$ cat config.mk
export PLATFORM = asap7
export DESIGN_NAME = cpu_sequencer
export DESIGN_NICKNAME = d
export VERILOG_FILES = /design/src/rtl/cpu_sequencer.sv
export SDC_FILE = /design/constraint.sdc
export NUM_CORES = 1
export LEC_CHECK = 0
export ABC_AREA = 1
export BUFFER_PORTS_ARGS = -buffer_cell BUFx2_ASAP7_75t_R
export CELL_PAD_IN_SITES_DETAIL_PLACEMENT = 1
export CELL_PAD_IN_SITES_GLOBAL_PLACEMENT = 2
export CORE_ASPECT_RATIO = 1.4
export CORE_MARGIN = 1.5
export CORE_UTILIZATION = 32
export CORNER = TC
export CTS_CLUSTER_SIZE = 12
export DETAILED_ROUTE_END_ITERATION = 16
export PLACE_DENSITY_LB_ADDON = 0.1
export SLEW_MARGIN = 40
export SYNTH_ARGS = -nofsm -noshare
export SYNTH_HDL_FRONTEND = slang
export SYNTH_SLANG_ARGS = --single-unit
export TNS_END_PERCENT = 1
$ cat constraint.sdc
# times in ps, capacitances in fF
create_clock -name clk -period 270 [get_ports clk]
set_clock_uncertainty 15 [all_clocks]
set_input_delay 54 -clock clk [delete_from_list [all_inputs] [get_ports clk]]
set_output_delay 54 -clock clk [all_outputs]
set_load 0.5 [all_outputs]
$ cat src/rtl/cpu_sequencer.sv
// -----------------------------------------------------------------------------
// cpu_sequencer
//
// Multi-cycle fetch/decode/execute controller for the 8-bit, 4-register CPU.
// Owns the program counter, the instruction register, the zero flag and the
// single shared memory port (req/ack handshake). The register file and ALU are
// external; this block only drives their addresses, write strobe and op select.
//
// Instruction set (op = instr[7:5]):
//   000 MATH  sub=[4:3] ADD/SUB/INC/DEC, rd=[2:1]  (ADD/SUB: rd op r0)
//   001 XOR / 010 OR / 011 AND   rd=[4:3], rs=[2:1], rd <= rd op rs
//   100 STOP
//   101 LOAD  rd=[4:3], 110 STORE rs=[4:3], 111 JUMP cond=[4:3]
//   LOAD/STORE/JUMP carry a second byte holding an 8-bit address.
//
// Ports:
//   clk, rst            clock, asynchronous active-high reset
//   start               leave IDLE and start fetching at pc
//   mem_req/we/addr     memory request, held stable until the ack cycle
//   mem_ack/rdata       completion strobe and read data
//   rf_ra/rf_rb         register read addresses (port A also feeds STORE data)
//   rf_we/wa/wsel       register write strobe, address, source (1 = mem_rdata)
//   alu_op              0 ADD 1 SUB 2 INC 3 DEC 4 XOR 5 OR 6 AND 7 PASS
//   alu_zero            external ALU result is zero
//   pc, zero_flag       architectural state
//   halted, busy        STOP executed / not in IDLE or HALT
// -----------------------------------------------------------------------------
module cpu_sequencer #(
    parameter logic [7:0] RESET_PC = 8'h00,
    parameter int         NREG     = 4,
    localparam int        RW       = $clog2(NREG)
) (
    input  logic          clk,
    input  logic          rst,
    input  logic          start,
    output logic          mem_req,
    output logic          mem_we,
    output logic [7:0]    mem_addr,
    input  logic          mem_ack,
    input  logic [7:0]    mem_rdata,
    output logic [RW-1:0] rf_ra,
    output logic [RW-1:0] rf_rb,
    output logic          rf_we,
    output logic [RW-1:0] rf_wa,
    output logic          rf_wsel,
    output logic [2:0]    alu_op,
    input  logic          alu_zero,
    output logic [7:0]    pc,
    output logic          zero_flag,
    output logic          halted,
    output logic          busy
);

    typedef enum logic [2:0] {
        S_IDLE,
        S_FETCH,
        S_DECODE,
        S_OPERAND,
        S_MEM,
        S_EXEC,
        S_HALT
    } state_t;

    localparam logic [2:0] OP_MATH  = 3'b000;
    localparam logic [2:0] OP_XOR   = 3'b001;
    localparam logic [2:0] OP_OR    = 3'b010;
    localparam logic [2:0] OP_AND   = 3'b011;
    localparam logic [2:0] OP_STOP  = 3'b100;
    localparam logic [2:0] OP_LOAD  = 3'b101;
    localparam logic [2:0] OP_STORE = 3'b110;
    localparam logic [2:0] OP_JUMP  = 3'b111;

    localparam logic [2:0] ALU_XOR  = 3'd4;
    localparam logic [2:0] ALU_OR   = 3'd5;
    localparam logic [2:0] ALU_AND  = 3'd6;
    localparam logic [2:0] ALU_PASS = 3'd7;

    state_t     state_reg, state_next;
    logic [7:0] pc_reg, pc_next;
    logic [7:0] ir_reg, ir_next;
    logic [7:0] addr_reg, addr_next;
    logic       zero_reg, zero_next;

    // Instruction fields
    logic [2:0]    opcode;
    logic [RW-1:0] fld_hi;      // [4:3]: rd/rs of logic ops, LOAD/STORE reg
    logic [RW-1:0] fld_lo;      // [2:1]: rd of MATH, rs of logic ops
    logic [1:0]    jump_cond;
    logic          jump_taken;
    logic          unused_ir_bit;

    assign opcode        = ir_reg[7:5];
    assign fld_hi        = ir_reg[4:3];
    assign fld_lo        = ir_reg[2:1];
    assign jump_cond     = ir_reg[4:3];
    assign unused_ir_bit = ir_reg[0];

    // cond 00 always, 01 if zero flag, 1x never
    assign jump_taken = (jump_cond == 2'b00) || ((jump_cond == 2'b01) && zero_reg);

    always_ff @(posedge clk or posedge rst) begin
        if (rst) begin
            state_reg <= S_IDLE;
            pc_reg    <= RESET_PC;
            ir_reg    <= 8'h00;
            addr_reg  <= 8'h00;
            zero_reg  <= 1'b0;
        end else begin
            state_reg <= state_next;
            pc_reg    <= pc_next;
            ir_reg    <= ir_next;
            addr_reg  <= addr_next;
            zero_reg  <= zero_next;
        end
    end

    // Memory and register-file strobes are decoded from the state register
    // alone (plus mem_ack for the LOAD write), so an asynchronous reset drops
    // them in the same cycle. When a memory state is followed directly by
    // another memory state, the next request starts the cycle after the ack.
    always_comb begin
        state_next = state_reg;
        pc_next    = pc_reg;
        ir_next    = ir_reg;
        addr_next  = addr_reg;
        zero_next  = zero_reg;
        mem_req    = 1'b0;
        mem_we     = 1'b0;
        mem_addr   = 8'h00;
        rf_ra      = '0;
        rf_rb      = '0;
        rf_we      = 1'b0;
        rf_wa      = '0;
        rf_wsel    = 1'b0;
        alu_op     = ALU_PASS;

        case (state_reg)
            S_IDLE: begin
                if (start) begin
                    state_next = S_FETCH;
                end
            end

            S_FETCH: begin
                mem_req  = 1'b1;
                mem_addr = pc_reg;
                if (mem_ack) begin
                    ir_next    = mem_rdata;
                    pc_next    = pc_reg + 8'd1;
                    state_next = S_DECODE;
                end
            end

            S_DECODE: begin
                case (opcode)
                    OP_STOP:                     state_next = S_HALT;
                    OP_LOAD, OP_STORE, OP_JUMP:  state_next = S_OPERAND;
                    default:                     state_next = S_EXEC;
                endcase
            end

            S_OPERAND: begin
                mem_req  = 1'b1;
                mem_addr = pc_reg;
                if (mem_ack) begin
                    addr_next = mem_rdata;
                    pc_next   = pc_reg + 8'd1;
                    if (opcode == OP_JUMP) begin
                        // A taken jump replaces the operand-byte increment.
                        if (jump_taken) begin
                            pc_next = mem_rdata;
                        end
                        state_next = S_FETCH;
                    end else begin
                        state_next = S_MEM;
                    end
                end
            end

            S_MEM: begin
                mem_req  = 1'b1;
                mem_addr = addr_reg;
                if (opcode == OP_STORE) begin
                    // Write data comes from register read port A.
                    mem_we = 1'b1;
                    rf_ra  = fld_hi;
                end else begin
                    rf_wa   = fld_hi;
                    rf_wsel = 1'b1;
                    rf_we   = mem_ack;
                end
                if (mem_ack) begin
                    state_next = S_FETCH;
                end
            end

            S_EXEC: begin
                rf_we = 1'b1;
                case (opcode)
                    OP_MATH: begin
                        // ADD/SUB take r0 as the second operand; INC/DEC
                        // ignore port B.
                        rf_ra  = fld_lo;
                        rf_rb  = '0;
                        rf_wa  = fld_lo;
                        alu_op = {1'b0, ir_reg[4:3]};
                    end
                    OP_XOR: begin
                        rf_ra  = fld_hi;
                        rf_rb  = fld_lo;
                        rf_wa  = fld_hi;
                        alu_op = ALU_XOR;
                    end
                    OP_OR: begin
                        rf_ra  = fld_hi;
                        rf_rb  = fld_lo;
                        rf_wa  = fld_hi;
                        alu_op = ALU_OR;
                    end
                    default: begin
                        rf_ra  = fld_hi;
                        rf_rb  = fld_lo;
                        rf_wa  = fld_hi;
                        alu_op = ALU_AND;
                    end
                endcase
                zero_next  = alu_zero;
                state_next = S_FETCH;
            end

            S_HALT: begin
                state_next = S_HALT;
            end

            default: begin
                state_next = S_IDLE;
            end
        endcase
    end

    assign pc        = pc_reg;
    assign zero_flag = zero_reg;
    assign halted    = (state_reg == S_HALT);
    assign busy      = (state_reg != S_IDLE) && (state_reg != S_HALT);

endmodule

==> results of run 1 <==
kinds of logic (layout without fill, tap and decap cells):
family          after synthesis  in the layout  synth area share
other cells                   1             27           0.00144
simple gates                 79             79             0.262
compound gates               72             72             0.255
flops                        27             27             0.338
xor+xnor                      3              3            0.0159
buf+inv                      59            126             0.128
routing by layer:
metal | share of wire | vias up | track usage
M1 | - | 925 | -
M2 | 0.40 | 1233 | 0.116
M3 | 0.51 | 83 | 0.125
M4 | 0.063 | 15 | 0.0198
M5 | 0.023 | 0 | 0.0147
M6 | 0 | 0 | 0
M7 | 0 | - | 0
where the power goes:
| group | internal (mW) | switching, mW |
|---|---|---|
| sequential | 0.188 | 0.0439 |
| clock | 0.0358 | 0.0369 |
| combinational | 0.280 | 0.303 |
| total | 0.504 | 0.384 |
placed cells by master (no fill, tap or decap), drive strengths merged:
| master | count |
|---|---|
| AND2 | 7 |
| AND3 | 7 |
| AND4 | 1 |
| AO21 | 25 |
| AO32 | 8 |
| AOI21 | 11 |
| BUF | 80 |
| DFFASRHQN | 27 |
| INV | 46 |
| NAND2 | 25 |
| NAND3 | 2 |
| NOR2 | 32 |
| NOR3 | 2 |
| OA21 | 6 |
| OA22 | 1 |
| OAI21 | 19 |
| OAI22 | 2 |
| OR2 | 1 |
| OR3 | 2 |
| TIEHI | 27 |
| XNOR2 | 1 |
| XOR2 | 2 |
metrics by stage:
stage | utilization | TNS, ps | setup slack (ps)
5_1_grt | 0.427 | -1537 | -73.8
3_3_place_gp | 0.408 | -57.4 | -14.6
4_1_cts | 0.418 | -1314 | -67.8
6_report | 0.427 | -1232 | -66.7
2_1_floorplan | - | -5.39 | -5.39
3_5_place_dp | 0.408 | -91.1 | -18.2
worst min-delay path, cell delays in order:
cell     delay (ps)
BUFx2            17
AOI21x1          13
AOI21x1           9
cell type report:
| cell class | instances | area (um2) | area share |
|---|---|---|---|
| Multi-Input combinational cell | 154 | 16.4 | 0.414 |
| Sequential cell | 27 | 10.2 | 0.258 |
| Timing Repair Buffer | 76 | 6.55 | 0.165 |
| Tap cell | 84 | 2.45 | 0.0616 |
| Inverter | 46 | 2.38 | 0.0598 |
| Tie cell | 27 | 1.18 | 0.0297 |
| Clock buffer | 4 | 0.510 | 0.0128 |
repair_timing:
| item | in CTS | in global routing |
|---|---|---|
| hold buffers | 0 | 1 |
| setup buffers | 1 | 2 |
| endpoints found under the setup margin | 27 | 45 |
| hold endpoints to repair | 0 | 1 |
| gates cloned | 0 | 0 |
| gates resized for setup | 12 | 13 |
| pin swaps | 2 | 7 |
worst min path at each step:
stage,from,to,slack (ps),cells past startpoint
6_report,mem_rdata[5],pc[5],4,3
5_1_grt,mem_rdata[5],pc[5],3,3
4_1_cts,alu_zero,zero_flag,0.07,2
3_5_place_dp,addr_reg[6],addr_reg[6],56,2
3_3_place_gp,addr_reg[6],addr_reg[6],56,2
2_1_floorplan,alu_zero,zero_flag,47,1
==> flow_metrics.py, run 1 <==
metrics = {
    "status": {
        "status": "finished, violations left",
        "violations": "negative setup slack",
    },
    "sta": {
        "min_period_ps": 337,
        "finalSetupViolCount": 27,
        "hold_viol_final": 0,
        "relSlewSlack": 0.738,
        "drv_slew": 0,
        "rsz0062_at_grt": "yes",
        "fin_ws_ps": -66.7,
        "tightest_slew_ps": 83.7,
        "clock.fmax_mhz": 2970,
        "timing.hold.ws_ps": 4.15,
        "fin_crit_sh": 1.25,
    },
    "clock_network": {
        "clkSinkCount": 27,
        "cts_tree": "built",
        "clk_pin_slew_ps": 29,
        "cts_buffer_depth": 2,
        "clkLatencyLatePin_ps": 55,
        "root_buffer": "BUFx4",
        "cts_inserted_buffers": 3,
        "htree_levels": 1,
    },
    "layout": {
        "fill_cells": 660,
        "syn2layout_area_growth_pct": 31.2,
        "drive_above_1_share": 0.362,
        "final_cells": 418,
        "diodes": 0,
        "final_area_um2": 39.7,
        "fin_nets": 348,
    },
    "logic_synthesis": {
        "synth-seq-cells": 27,
        "synth_top_cell_by_area": "DFFASRHQNx1",
        "yosysMostFrequentCell": "INVx1",
        "syn_area_per_cell_um2": 0.126,
        "synth_top_area_frac": 0.338,
        "syn_area_um2": 30.3,
        "syn-instance-count": 241,
        "synth.area.top_cells": "DFFASRHQNx1 (34%), NOR2x1 (9.0%), OAI21x1 (7.3%), AO21x1 (6.4%), NAND2x1 (6.4%)",
        "synth_ff_type": "DFFASRHQNx1",
        "synth_commonest_cells": "INVx1 (39), NOR2x1 (31), DFFASRHQNx1 (27), AO21x1 (22), NAND2x1 (22)",
        "synth_seq_area_share": 0.338,
        "yosys_warnings": 1,
        "synth-async-reset-ratio": 1.00,
        "synth_cell_type_count": 35,
    },
    "worst_setup_path": {
        "crit_family": "flip-flops",
        "crit_path_start": "state_reg[2]",
        "cp-endpoint": "alu_op[1]",
        "cp-start-kind": "register",
        "r2r_slack_ps": -2,
        "worstSetupPathType": "reg -> out",
        "r2r-end": "pc[4]",
        "required_ps": 201,
        "crit_fanout": 3,
        "cp_slowest_stage_delay_ps": 86,
        "crit_path_top_delay_cell": "DFFASRHQNx1",
        "path_cells": "INVx8, AND3x4, INVx6, OR3x1, AO21x2, BUFx3",
        "regToRegStartpoint": "state_reg[2]",
        "cp.depth": 6,
        "cp_num_buf_inv": 3,
        "reg2reg_depth": 8,
        "end_kind": "primary output",
        "cp.arrival_ps": 268,
    },
    "global_routing": {
        "first_global_vias": 2258,
        "grt_usage": 0.0574,
        "grt_pass1_wl_um": 1160,
        "overflow": 0,
        "grt_max_degree": 28,
    },
    "hold_path": {
        "hold_path_class": "in -> reg",
    },
    "floorplanning": {
        "die-height_um": 14.5,
        "rows": 42,
        "pin_count": 45,
        "core_region_area_um2": 93.1,
        "die_area_um2": 163,
        "fp.dieW_um": 11.2,
        "start_util": 0.325,
    },
    "routing": {
        "routedWlPerCell_um": 1.79,
        "dr.first_iter.drc_count": 27,
        "wl_m4_um": 47,
        "first_pass_iters": 2,
        "wirelength_m2_um": 299,
        "ant_nets": 0,
        "vias": 2256,
        "vias_per_cell": 5.40,
        "drcViolationCount": 0,
        "wirelength_um": 747,
        "wl_m3_um": 383,
    },
    "power": {
        "vdd_ir_drop_max_uv": 4730,
        "report.power.total_uw": 888,
        "power_leakage_nw": 30.9,
        "cellPowerDensity_nw_per_um2": 22300,
    },
    "job": {
        "drv_cap": 0,
    },
    "placement": {
        "dp_cells": 410,
        "io_buffers": 44,
        "place_area_um2": 38.0,
        "place_congestion": 0.569,
        "dpl.hpwl_um": 621,
    },
}
(Power assumes the default switching activity.)
==> run 2: changes to the inputs <==
Settings changed: CTS_CLUSTER_DIAMETER set to 15, HOLD_SLACK_MARGIN set to 5.0.
==> run 2 against run 1 <==
Against the previous run:
- the run still ends with negative setup slack unresolved
- sequential power about the same
- worst hold slack improved by 1.3 ps
- first-iteration DRC count shrank 26%
- register-to-register slack about the same
- total power about the same
- non-clock buffer count rose by 4
- design area rose by 0.73%
- combinational power hardly changed
- final cell count grew 0.96%
==> flow_metrics.py, run 2 (synthesis gave the netlist of run 1 again) <==
metrics = {
    "worst_setup_path": {
        "cp_num_buf_inv": 3,
        "regToRegStartpoint": "state_reg[2]",
        "worstSetupPathType": "reg -> out",
        "crit_path_top_delay_cell": "DFFASRHQNx1",
        "crit_family": "flip-flops",
        "cp-start-kind": "register",
        "end_kind": "primary output",
        "crit_path_start": "state_reg[2]",
        "cp.depth": 6,
        "crit_fanout": 3,
        "reg2reg_depth": 8,
        "path_cells": "INVx8, AND3x4, INVx6, OR3x1, AO21x2, BUFx3",
        "cp.arrival_ps": 268,
        "cp-endpoint": "alu_op[1]",
        "cp_slowest_stage_delay_ps": 86,
        "r2r-end": "pc[4]",
        "required_ps": 201,
        "r2r_slack_ps": -2,
    },
    "power": {
        "clkPwrFrac": 0.082,
        "netSwitchingPower_uw": 384,
        "report.power.total_uw": 889,
        "cellPowerDensity_nw_per_um2": 22200,
        "power_leakage_nw": 31.2,
        "switching_share": 0.432,
        "vdd_ir_drop_max_uv": 4730,
        "seq_power_share": 0.261,
        "intPower_uw": 505,
        "combPwrFrac": 0.657,
    },
    "floorplanning": {
        "core_region_area_um2": 93.1,
        "die_area_um2": 163,
        "start_util": 0.325,
        "rows": 42,
        "pin_count": 45,
        "die-height_um": 14.5,
        "fp.dieW_um": 11.2,
    },
    "clock_network": {
        "clk_pin_slew_ps": 29,
        "cts_tree": "built",
        "clkLatencyLatePin_ps": 55,
        "cts_inserted_buffers": 3,
        "cts_buffer_depth": 2,
        "clkSinkCount": 27,
        "htree_levels": 1,
        "root_buffer": "BUFx4",
    },
    "placement": {
        "dp_cells": 410,
        "place_area_um2": 38.0,
        "place_congestion": 0.569,
        "dpl.hpwl_um": 621,
        "io_buffers": 44,
        "pre_cts_ws_ps": -18.2,
    },
    "sta": {
        "fin_ws_ps": -66.8,
        "drv_slew": 0,
        "tightest_slew_ps": 83.5,
        "hold_viol_final": 0,
        "clock.fmax_mhz": 2970,
        "relSlewSlack": 0.739,
        "setup-tns-final_ps": -1237,
        "fin_crit_sh": 1.25,
        "min_period_ps": 337,
        "rsz0062_at_grt": "yes",
        "finalSetupViolCount": 28,
    },
    "status": {
        "violations": "negative setup slack",
        "status": "finished, violations left",
    },
    "hold_path": {
        "hold_path_class": "in -> reg",
        "holdPathStages": 3,
    },
    "global_routing": {
        "first_global_vias": 2268,
        "grt_max_degree": 28,
        "grt_pass1_wl_um": 1160,
        "grt_usage": 0.0575,
        "overflow": 0,
    },
    "layout": {
        "syn2layout_area_growth_pct": 32.1,
        "fin_nets": 352,
        "drive_above_1_share": 0.370,
        "final_common_cell": "BUFx2",
        "final_area_um2": 40.0,
        "diodes": 0,
        "final_cell_mix": "BUFx2 (43), INVx1 (38), BUFx3 (31), NOR2x1 (30)",
        "final_cells": 422,
    },
    "routing": {
        "routedWlPerCell_um": 1.77,
        "vias_per_cell": 5.37,
        "drcViolationCount": 0,
        "dr.first_iter.drc_count": 20,
        "ant_nets": 0,
        "first_pass_iters": 4,
        "vias": 2267,
        "wirelength_um": 747,
    },
    "job": {
        "drv_cap": 0,
    },
}
[run 2: changes by cell type in the layout (fill, tap and decap cells not counted), sizes merged]
cell  change
BUF       +4
[run 2: cell type report]
class / count / area (um2)
Clock buffer: 4 / 0.510
Fill cell: 656 / 53.0
Inverter: 46 / 2.38
Multi-Input combinational cell: 154 / 16.4
Sequential cell: 27 / 10.2
Tap cell: 84 / 2.45
Tie cell: 27 / 1.18
Timing Repair Buffer: 80 / 6.84
[run 2: how the worst min path moves through the flow]
stage / start / to / slack [ps]
floorplan: alu_zero / zero_flag / 47
global placement: addr_reg[6] / addr_reg[6] / 56
detailed placement: addr_reg[6] / addr_reg[6] / 56
CTS: mem_rdata[7] / pc[7] / 5
global route: mem_rdata[6] / pc[6] / 7
finish: mem_rdata[3] / pc[3] / 5
[run 2: power groups by stage]
stage | logic [mW] | clock network, mW | registers (mW)
finish | 0.584 | 0.0728 | 0.232
global route | 0.618 | 0.0776 | 0.236
CTS | 0.571 | 0.0742 | 0.232
detailed placement | 0.558 | 0 | 0.235
global placement | 0.555 | 0 | 0.235
floorplan | 0.424 | 0 | 0.229
[run 2: worst min-delay path, delay by kind of cell]
| family | cells | cell delay [ps] |
|---|---|---|
| buffers and inverters | 1 | 18 |
| AOI/OAI and AO/OA | 2 | 22 |
[run 2: metal layers]
metal | vias up | global-route usage | routed length (um)
M7 | - | 0 | 0
M6 | 0 | 0 | 0
M5 | 0 | 0.0147 | 18
M4 | 17 | 0.0205 | 49
M3 | 74 | 0.126 | 383
M2 | 1243 | 0.116 | 296
M1 | 933 | - | -
[run 2: through the flow]
| step | util | hold WS, ps |
|---|---|---|
| floorplan | - | 46.9 |
| global placement | 0.408 | 55.6 |
| detailed placement | 0.408 | 55.7 |
| CTS | 0.421 | 5.30 |
| global route | 0.430 | 6.73 |
| finish | 0.430 | 5.48 |
[run 2: what timing repair did]
item,in CTS,in global routing
gates resized for setup,12,13
endpoints found under the hold margin,3,2
gates cloned,0,0
endpoints found under the setup margin,27,45
hold buffers,3,2
pin swaps,2,7
setup buffers,1,2
==> run 3: changes to the inputs <==
--- a/config.mk
+++ b/config.mk
@@ -12,5 +12,5 @@
 export CORE_ASPECT_RATIO = 1.4
 export CORE_MARGIN = 1.5
-export CORE_UTILIZATION = 32
+export CORE_UTILIZATION = 35
 export CORNER = TC
 export CTS_CLUSTER_DIAMETER = 15
==> constraint.sdc (replaced) <==
# times in ps, capacitances in fF
create_clock -name clk -period 330 [get_ports clk]
set_clock_uncertainty 15 [all_clocks]
set_input_delay 66 -clock clk [delete_from_list [all_inputs] [get_ports clk]]
set_output_delay 66 -clock clk [all_outputs]
set_load 10 [all_outputs]
==> run 3 against run 2 <==
Against the previous run:
- the flow still finishes with violations (negative setup slack)
- routed wire length rose by 5.8%
- register-to-register slack better by 38 ps
- via count up 2.5%
- core utilization increased by 5.1 points
- total power up 2.1%
- first-iteration DRC count grew to 3.3 times the previous value
- critical endpoint is now rf_we
- count of clock-buffer cells in the layout down 1
- highest routed layer unchanged
- die area fell by 6.6%
- non-clock buffer count shrank 11
- setup slack gained 40 ps
==> flow_metrics.py, run 3 (synthesis gave the netlist of run 1 again) <==
metrics = {
    "clock_network": {
        "clk_pin_slew_ps": 31,
        "cts_buffer_depth": 2,
        "root_buffer": "BUFx4",
        "htree_levels": 1,
        "cts_inserted_buffers": 3,
        "cts_hold_buffers": 0,
        "clkLatencyLatePin_ps": 56,
        "clkSinkCount": 27,
        "cts_tree": "built",
    },
    "sta": {
        "rsz0062_at_grt": "yes",
        "finalSetupViolCount": 22,
        "clock.fmax_mhz": 2800,
        "hold_viol_final": 0,
        "fin_crit_sh": 1.08,
        "setup-tns-final_ps": -318,
        "fin_ws_ps": -26.6,
        "min_period_ps": 357,
        "relSlewSlack": 0.724,
        "tightest_slew_ps": 88.3,
        "drv_slew": 0,
    },
    "placement": {
        "place_congestion": 0.569,
        "pre_cts_ws_ps": 15.3,
        "dp_cells": 389,
        "io_buffers": 44,
        "dpl.hpwl_um": 612,
    },
    "floorplanning": {
        "start_util": 0.358,
        "fp.dieW_um": 10.9,
        "die_area_um2": 152,
        "pin_count": 45,
        "rows": 40,
        "core_region_area_um2": 84.6,
        "die-height_um": 14.0,
    },
    "worst_setup_path": {
        "cp-start-kind": "register",
        "crit_top_cell": "AND2x4",
        "cp.arrival_ps": 276,
        "crit_fanout": 3,
        "cp_slowest_stage_delay_ps": 82,
        "cp_num_buf_inv": 2,
        "path_cells": "AND2x4, NAND2x2, INVx2, AND2x4, AO21x1, BUFx6f",
        "crit_path_top_delay_cell": "DFFASRHQNx1",
        "worstSetupPathType": "reg -> out",
        "end_kind": "primary output",
        "required_ps": 249,
        "crit_family": "flip-flops",
    },
    "global_routing": {
        "grt_pass1_wl_um": 1230,
        "overflow": 0,
        "grt_max_degree": 28,
        "first_global_vias": 2278,
        "grt_usage": 0.0633,
    },
    "layout": {
        "drive_above_1_share": 0.348,
        "diodes": 0,
        "final_common_cell": "INVx1",
        "fin_nets": 342,
        "final_cells": 408,
        "syn2layout_area_growth_pct": 34.2,
        "final_cell_mix": "INVx1 (38), NOR2x1 (30), DFFASRHQNx1 (27), TIEHIx1 (27), BUFx6f (26)",
        "fill_cells": 610,
    },
    "routing": {
        "wirelength_m2_um": 293,
        "routedWlPerCell_um": 1.94,
        "dr.first_iter.drc_count": 66,
        "drcViolationCount": 0,
        "vias": 2323,
        "wl_m4_um": 59,
        "ant_nets": 0,
        "wl_m3_um": 418,
        "first_pass_iters": 3,
        "wirelength_um": 790,
        "vias_per_cell": 5.69,
    },
    "status": {
        "status": "finished, violations left",
        "violations": "negative setup slack",
    },
    "power": {
        "vdd_ir_drop_max_uv": 3540,
        "report.power.total_uw": 908,
        "cellPowerDensity_nw_per_um2": 22300,
        "power_leakage_nw": 34.6,
    },
    "job": {
        "drv_cap": 0,
    },
    "hold_path": {
        "hold_path_class": "in -> reg",
    },
}
run 3: cell types whose count changed in the layout (fill, tap and decap cells not counted), sizes merged:
cell and change:
BUF -12, INV +1, NOR2 +1
run 3: timing repair:
action / CTS / global route
setup buffers: 10 / 4
pin swaps: 5 / 8
endpoints found under the setup margin: 23 / 23
cloned: 1 / 0
endpoints found under the hold margin: 0 / 0
gates resized for setup: 79 / 8
run 3: metrics by stage:
step	hold slack, ps	cell area, um2	util
finish	13.7	40.7	0.481
global route	10.5	40.7	0.481
CTS	11.3	39.9	0.472
detailed placement	57.3	36.3	0.430
global placement	56.5	36.3	0.430
floorplan	53.1	31.4	-
run 3: layer usage:
metal | global-route usage | share of wire | up-vias
M7 | 0 | 0 | -
M6 | 0 | 0 | 0
M5 | 0.0148 | 0.024 | 0
M4 | 0.0224 | 0.075 | 25
M3 | 0.143 | 0.53 | 103
M2 | 0.125 | 0.37 | 1281
M1 | - | - | 914
run 3: report_power, final:
part	switching (mW)	internal, mW	total (mW)
sequential	0.0383	0.154	0.192
clock	0.0322	0.0182	0.0504
combinational	0.402	0.263	0.665
total	0.473	0.435	0.908
run 3: path summary, 6_finish.rpt:
path / start / end / slack [ps] / cells after the start
max reg2reg: state_reg[0] / ir_reg[6] / 36 / 8
min: alu_zero / zero_flag / 14 / 2
min reg2reg: addr_reg[4] / addr_reg[4] / 56 / 2
min in group asynchronous: rst / addr_reg[1] / 19 / 3
max in group asynchronous: rst / pc[7] / 252 / 3
max: state_reg[1] / rf_we / -27 / 6
run 3: layout make-up:
cell class | count | area [um2] | share of cell area
Multi-Input combinational cell | 155 | 16.6 | 0.408
Clock inverter | 1 | 0.0875 | 0.00215
Inverter | 46 | 2.33 | 0.0574
Tie cell | 27 | 1.18 | 0.0290
Sequential cell | 27 | 10.2 | 0.252
Clock buffer | 3 | 0.306 | 0.00753
Timing Repair Buffer | 69 | 7.60 | 0.187
Tap cell | 80 | 2.33 | 0.0574
run 3: worst reg2reg max path, stage delays in order (launching register included):
cell,delay (ps)
DFFASRHQNx1,69
BUFx3,30
INVx4,10
BUFx3,16
BUFx3,18
AND3x4,41
NAND2x2,35
NAND2x1,22
OA21x2,23
